--- config.mk ---
export PLATFORM = asap7
export DESIGN_NAME = disp_arbiter
export DESIGN_NICKNAME = d
export VERILOG_FILES = /design/src/rtl/disp_arbiter_pkg.sv /design/src/rtl/disp_arbiter_sync_2ff.sv /design/src/rtl/disp_arbiter.sv
export SDC_FILE = /design/constraint.sdc
export NUM_CORES = 1
export LEC_CHECK = 0
export BUFFER_PORTS_ARGS = -buffer_cell BUFx2_ASAP7_75t_R
export CAP_MARGIN = 20
export CELL_PAD_IN_SITES_DETAIL_PLACEMENT = 1
export CELL_PAD_IN_SITES_GLOBAL_PLACEMENT = 1
export CORE_ASPECT_RATIO = 0.6
export CORE_MARGIN = 2.5
export CORE_UTILIZATION = 40
export CORNER = TC
export CTS_BUF_LIST = BUFx4_ASAP7_75t_R
export DETAILED_ROUTE_END_ITERATION = 8
export PLACE_DENSITY_LB_ADDON = 0.25
export SYNTH_ARGS = -nofsm -noshare
export SYNTH_HDL_FRONTEND = slang
export SYNTH_SLANG_ARGS = --single-unit
--- constraint.sdc ---
# times in ps, capacitances in fF
create_clock -name clk -period 750 [get_ports clk]
set_clock_uncertainty 5 [all_clocks]
set_input_delay 150 -clock clk [delete_from_list [all_inputs] [get_ports clk]]
set_output_delay 150 -clock clk [all_outputs]
set_load 2 [all_outputs]
--- src/rtl/disp_arbiter_pkg.sv ---
// Shared types and defaults for the display arbiter: FSM state encoding,
// owner encoding and the default MMIO addresses.
package disp_arb_pkg;

  typedef enum logic [1:0] {
    ST_NORMAL     = 2'd0,
    ST_DEBUG      = 2'd1,
    ST_REPLAY_LED = 2'd2,
    ST_REPLAY_SEG = 2'd3
  } disp_state_e;

  localparam logic OWNER_CPU = 1'b0;
  localparam logic OWNER_DBG = 1'b1;

  localparam logic [31:0] DEF_LED_ADDR  = 32'hFFFF_FC60;
  localparam logic [31:0] DEF_SEG_ADDR  = 32'hFFFF_FC64;
  localparam logic [31:0] DEF_BASE_ADDR = 32'hFFFF_FC68;

  localparam int DEF_MAX_WAIT = 8;
  localparam int DEF_CNT_W    = 4;

endpackage

--- src/rtl/disp_arbiter_sync_2ff.sv ---
// Two-flop synchroniser for the asynchronous debug mode switch.
module sync_2ff (
  input  logic clk,
  input  logic rst,
  input  logic d,
  output logic q
);

  logic meta;

  always_ff @(posedge clk or posedge rst) begin
    if (rst) begin
      meta <= 1'b0;
      q    <= 1'b0;
    end else begin
      meta <= d;
      q    <= meta;
    end
  end

endmodule

--- src/rtl/disp_arbiter.sv ---
// Display arbiter between CPU MMIO stores and a debug monitor writer.
// Build option DISP_REPLAY_EN: shadow CPU display writes during debug and replay them on exit.
//
// state         | meaning
// ST_NORMAL     | CPU owns display, debug writes arbitrated with anti-starvation
// ST_DEBUG      | debug owns display, CPU display writes shadowed (or dropped)
// ST_REPLAY_LED | replay shadowed LED value if dirty
// ST_REPLAY_SEG | replay shadowed segment value if dirty
module disp_arbiter
  import disp_arb_pkg::*;
#(
  parameter logic [31:0] LED_ADDR  = DEF_LED_ADDR,
  parameter logic [31:0] SEG_ADDR  = DEF_SEG_ADDR,
  parameter logic [31:0] BASE_ADDR = DEF_BASE_ADDR,
  parameter int          MAX_WAIT  = DEF_MAX_WAIT,
  parameter int          CNT_W     = DEF_CNT_W
) (
  input  logic        clk,
  input  logic        rst,
  input  logic        cpu_wr_en,
  input  logic [31:0] cpu_addr,
  input  logic [31:0] cpu_wdata,
  output logic        cpu_stall,
  input  logic        dbg_mode,
  input  logic        dbg_valid,
  input  logic        dbg_sel,
  input  logic [31:0] dbg_wdata,
  output logic        dbg_ready,
  output logic        led_ctrl,
  output logic        seg_ctrl,
  output logic [31:0] write_data,
  output logic        base,
  output logic        owner
);

  localparam logic [CNT_W-1:0] WAIT_MAX = CNT_W'(MAX_WAIT);

  disp_state_e      state;
  logic             mode_s;
  logic [CNT_W-1:0] wait_cnt;
  logic             cpu_is_led;
  logic             cpu_disp_req;
  logic             cpu_base_wr;
  logic             dbg_force;

`ifdef DISP_REPLAY_EN
  logic [31:0] shadow_led;
  logic [31:0] shadow_seg;
  logic        dirty_led;
  logic        dirty_seg;
`endif

  sync_2ff u_mode_sync (
    .clk (clk),
    .rst (rst),
    .d   (dbg_mode),
    .q   (mode_s)
  );

  assign cpu_is_led   = (cpu_addr == LED_ADDR);
  assign cpu_disp_req = cpu_wr_en & (cpu_is_led | (cpu_addr == SEG_ADDR));
  assign cpu_base_wr  = cpu_wr_en & (cpu_addr == BASE_ADDR);
  assign dbg_force    = cpu_disp_req & dbg_valid & (wait_cnt == WAIT_MAX);

  always_comb begin
    cpu_stall = 1'b0;
    dbg_ready = 1'b0;
    case (state)
      ST_NORMAL: begin
        cpu_stall = dbg_force;
        dbg_ready = dbg_valid & (dbg_force | ~cpu_disp_req);
      end
      ST_DEBUG: dbg_ready = dbg_valid;
      default:  cpu_stall = cpu_disp_req;
    endcase
  end

  always_ff @(posedge clk or posedge rst) begin
    if (rst) begin
      state      <= ST_NORMAL;
      wait_cnt   <= '0;
      led_ctrl   <= 1'b0;
      seg_ctrl   <= 1'b0;
      write_data <= '0;
      base       <= 1'b0;
      owner      <= OWNER_CPU;
`ifdef DISP_REPLAY_EN
      shadow_led <= '0;
      shadow_seg <= '0;
      dirty_led  <= 1'b0;
      dirty_seg  <= 1'b0;
`endif
    end else begin
      led_ctrl <= 1'b0;
      seg_ctrl <= 1'b0;
      if (cpu_base_wr) base <= cpu_wdata[0];
      // Counts cycles a pending debug write has been refused; saturates at the forcing threshold.
      if (dbg_valid & ~dbg_ready)
        wait_cnt <= (wait_cnt == WAIT_MAX) ? wait_cnt : wait_cnt + 1'b1;
      else
        wait_cnt <= '0;

      case (state)
        ST_NORMAL: begin
          if (dbg_ready) begin
            led_ctrl   <= ~dbg_sel;
            seg_ctrl   <= dbg_sel;
            write_data <= dbg_wdata;
          end else if (cpu_disp_req) begin
            led_ctrl   <= cpu_is_led;
            seg_ctrl   <= ~cpu_is_led;
            write_data <= cpu_wdata;
          end
          if (mode_s) begin
            state <= ST_DEBUG;
            owner <= OWNER_DBG;
          end
        end
        ST_DEBUG: begin
          if (dbg_ready) begin
            led_ctrl   <= ~dbg_sel;
            seg_ctrl   <= dbg_sel;
            write_data <= dbg_wdata;
          end
`ifdef DISP_REPLAY_EN
          if (cpu_disp_req) begin
            if (cpu_is_led) begin
              shadow_led <= cpu_wdata;
              dirty_led  <= 1'b1;
            end else begin
              shadow_seg <= cpu_wdata;
              dirty_seg  <= 1'b1;
            end
          end
          if (!mode_s) begin
            state <= ST_REPLAY_LED;
            owner <= OWNER_CPU;
          end
`else
          if (!mode_s) begin
            state <= ST_NORMAL;
            owner <= OWNER_CPU;
          end
`endif
        end
`ifdef DISP_REPLAY_EN
        ST_REPLAY_LED: begin
          if (dirty_led) begin
            led_ctrl   <= 1'b1;
            write_data <= shadow_led;
            dirty_led  <= 1'b0;
          end
          state <= ST_REPLAY_SEG;
        end
        ST_REPLAY_SEG: begin
          if (dirty_seg) begin
            seg_ctrl   <= 1'b1;
            write_data <= shadow_seg;
            dirty_seg  <= 1'b0;
          end
          state <= ST_NORMAL;
        end
`endif
        default: begin
          state <= ST_NORMAL;
          owner <= OWNER_CPU;
        end
      endcase
    end
  end

endmodule
==> reports/metrics.yaml <==
status: "finished clean"
final-setup-viol-count: 0
drv_slew: 0
coreArea_sq_um: 91.7
start_kind: "primary input"
fp.dieW_um: 17.7
h-tree-depth: 2
area_delta_synth_final_pct: 31.2
end_kind: "output pin"
grt_overflow: 0
cts.sinks: 42
rsz0062_at_grt: "no"
firstDrtPassIters: 4
critPathKind: "in2out"
multi_input_area_sq_um: 17.7
final_common_cell: "BUFx2"
antennaDiodeCount: 0
dp.final_hpwl_mm: 1.02
vdd_drop_max_uv: 903
power_w: 0.000144
placed_area_sq_um: 49.8
cp.arrival_ps: 350
tightest_slew_ps: 200
hold_viol: 0
hold_path_class: "reg2reg"
ctsResizeCount: 0
post_drt_wl_per_cell_um: 2.41
fin_nets: 549
slew_headroom_pct: 37.4
synth_cells: 275
vias: 3220
postCtsHoldBufs: 0
synth_warnings: 1
grt_pass1_wl_mm: 1.80
final_util_pct: 55.0
syn_area_per_cell_sq_um: 0.140
fin_tns_setup_ps: 0
rows: 27
drc: 0
fin_crit_ps: 505
io_buffers: 139
wl_m2_um: 402
layout_common_cells: "139 x BUFx2, 54 x INVx1, 44 x NAND2x1"
start_util_pct: 41.9
synth.cell_area_sq_um: 38.4
fin_crit_sh_pct: 67.4
ios: 140
path_max_fanout: 3
nFillCells: 727
ys_ff_latch: 42
dieHeight_um: 12.6
antenna_left: 0
first_global_vias: 3294
cap_violations: 0
p_leak_nw: 32.5
finalWirelength_mm: 1.21
via_per_inst: 6.43
final_area_sq_um: 50.4
ys_seq_area_share_pct: 41.4
gp_congestion: 0.534
clockBufferDepth: 2
clock.fmax_mhz: 1980
grt_max_degree: 65
crit_required_ps: 595
synth_cell_type_count: 28
cts_made_buffers: 5
drt_iter0_drc: 53
cts_root_buf: "BUFx4"
dieArea_sq_um: 222
seqCellArea_sq_um: 15.9
grt_usage_pct: 6.46
cts_tree: "done"
drive_gt1_share_pct: 35.3
clk_pin_slew_worst_paths_ps: 23
clk_latency_ps: 57
wl_m4_um: 231
dr_wl_m3_um: 464
power-per-cell-area_mw_per_mm2: 2850
postCtsSetupBuffers: 0
registers in the layout (all words and copies together), names as in the netlist:
| name | cells |
|---|---|
| write_data | 32 |
| wait_cnt | 4 |
| base | 1 |
| led_ctrl | 1 |
| owner | 1 |
| seg_ctrl | 1 |
| u_mode_sync.meta | 1 |
| u_mode_sync.q | 1 |
cells by family after synthesis:
group	Yosys count	share of synthesized area, %
other	1	0.114
and+or+nand+nor	84	20.6
buffers and inverters	72	12.5
AOI/OAI and AO/OA	75	25.0
DFF	42	41.4
xor gates and xnor gates	1	0.417
critical path, cell delays in order:
cell	delay, ps
BUFx2	17
AND4x1	30
AND4x1	38
AND3x1	27
AND4x1	38
AND3x1	27
BUFx2	22
through the flow:
stage	setup WS [ps]	hold slack, ps	instances
final	245	41.3	501
after global routing	238	40.9	501
after floorplan	286	41.6	316
after CTS	245	40.8	501
after detailed placement	246	42.5	494
after global placement	247	41.8	494
path summary, 6_finish.rpt:
check / startpoint / depth (start not counted) / slack (ps) / end
worst max-delay path: cpu_addr[14] / 7 / 245 / cpu_stall
worst min-delay path: u_mode_sync.meta / 1 / 41 / u_mode_sync.q
worst max register to register: wait_cnt[1] / 7 / 352 / write_data[5]
worst min register to register: u_mode_sync.meta / 1 / 41 / u_mode_sync.q
max in group asynchronous: rst / 2 / 571 / u_mode_sync.q
min in group asynchronous: rst / 2 / 125 / write_data[8]
metal layers:
metal | track usage [%] | up-vias | share of wire, %
M1 | - | 1231 | -
M2 | 11.7 | 1713 | 33
M3 | 10.7 | 207 | 38
M4 | 6.23 | 69 | 19
M5 | 3.70 | 0 | 9.1
M6 | 0 | 0 | 0
M7 | 0 | - | 0
power by group:
group / switching (W) / internal, W / total, W
sequential: 0.00000449 / 0.0000595 / 0.0000640
clock: 0.0000215 / 0.0000130 / 0.0000345
combinational: 0.0000254 / 0.0000196 / 0.0000450
cell usage after synthesis:
library cell	count	area [sq um]
AND2x2	4	0.350
BUFx12f	4	1.05
BUFx3	1	0.0875
AND4x1	12	1.22
NAND2x1	44	3.85
XOR2x2	1	0.160
BUFx2	6	0.437
AO22x1	1	0.131
BUFx6f	4	0.583
OA211x2	1	0.117
AOI21x1	33	3.85
AOI22x1	32	4.67
AND5x1	5	0.583
NAND3x1	1	0.160
AND3x1	6	0.525
AO21x1	2	0.175
AO32x1	1	0.117
OA21x2	2	0.204
AND4x2	1	0.117
BUFx4f	2	0.233
OR5x1	3	0.350
DFFASRHQNx1	42	15.9
NOR2x1	1	0.0875
OAI21x1	3	0.350
OR4x1	4	0.408
OR3x1	3	0.262
TIEHIx1	1	0.0437
INVx1	55	2.41
layout make-up:
type	instances	area share, %
multi-input combinational	160	35.1
sequential	42	31.6
tap	54	3.12
timing repair buffer	141	20.5
tie	42	3.64
clock buffer	5	1.01
clock inverter	2	0.260
inverter	55	4.80
No activity file was read; power rests on OpenSTA's default activity.
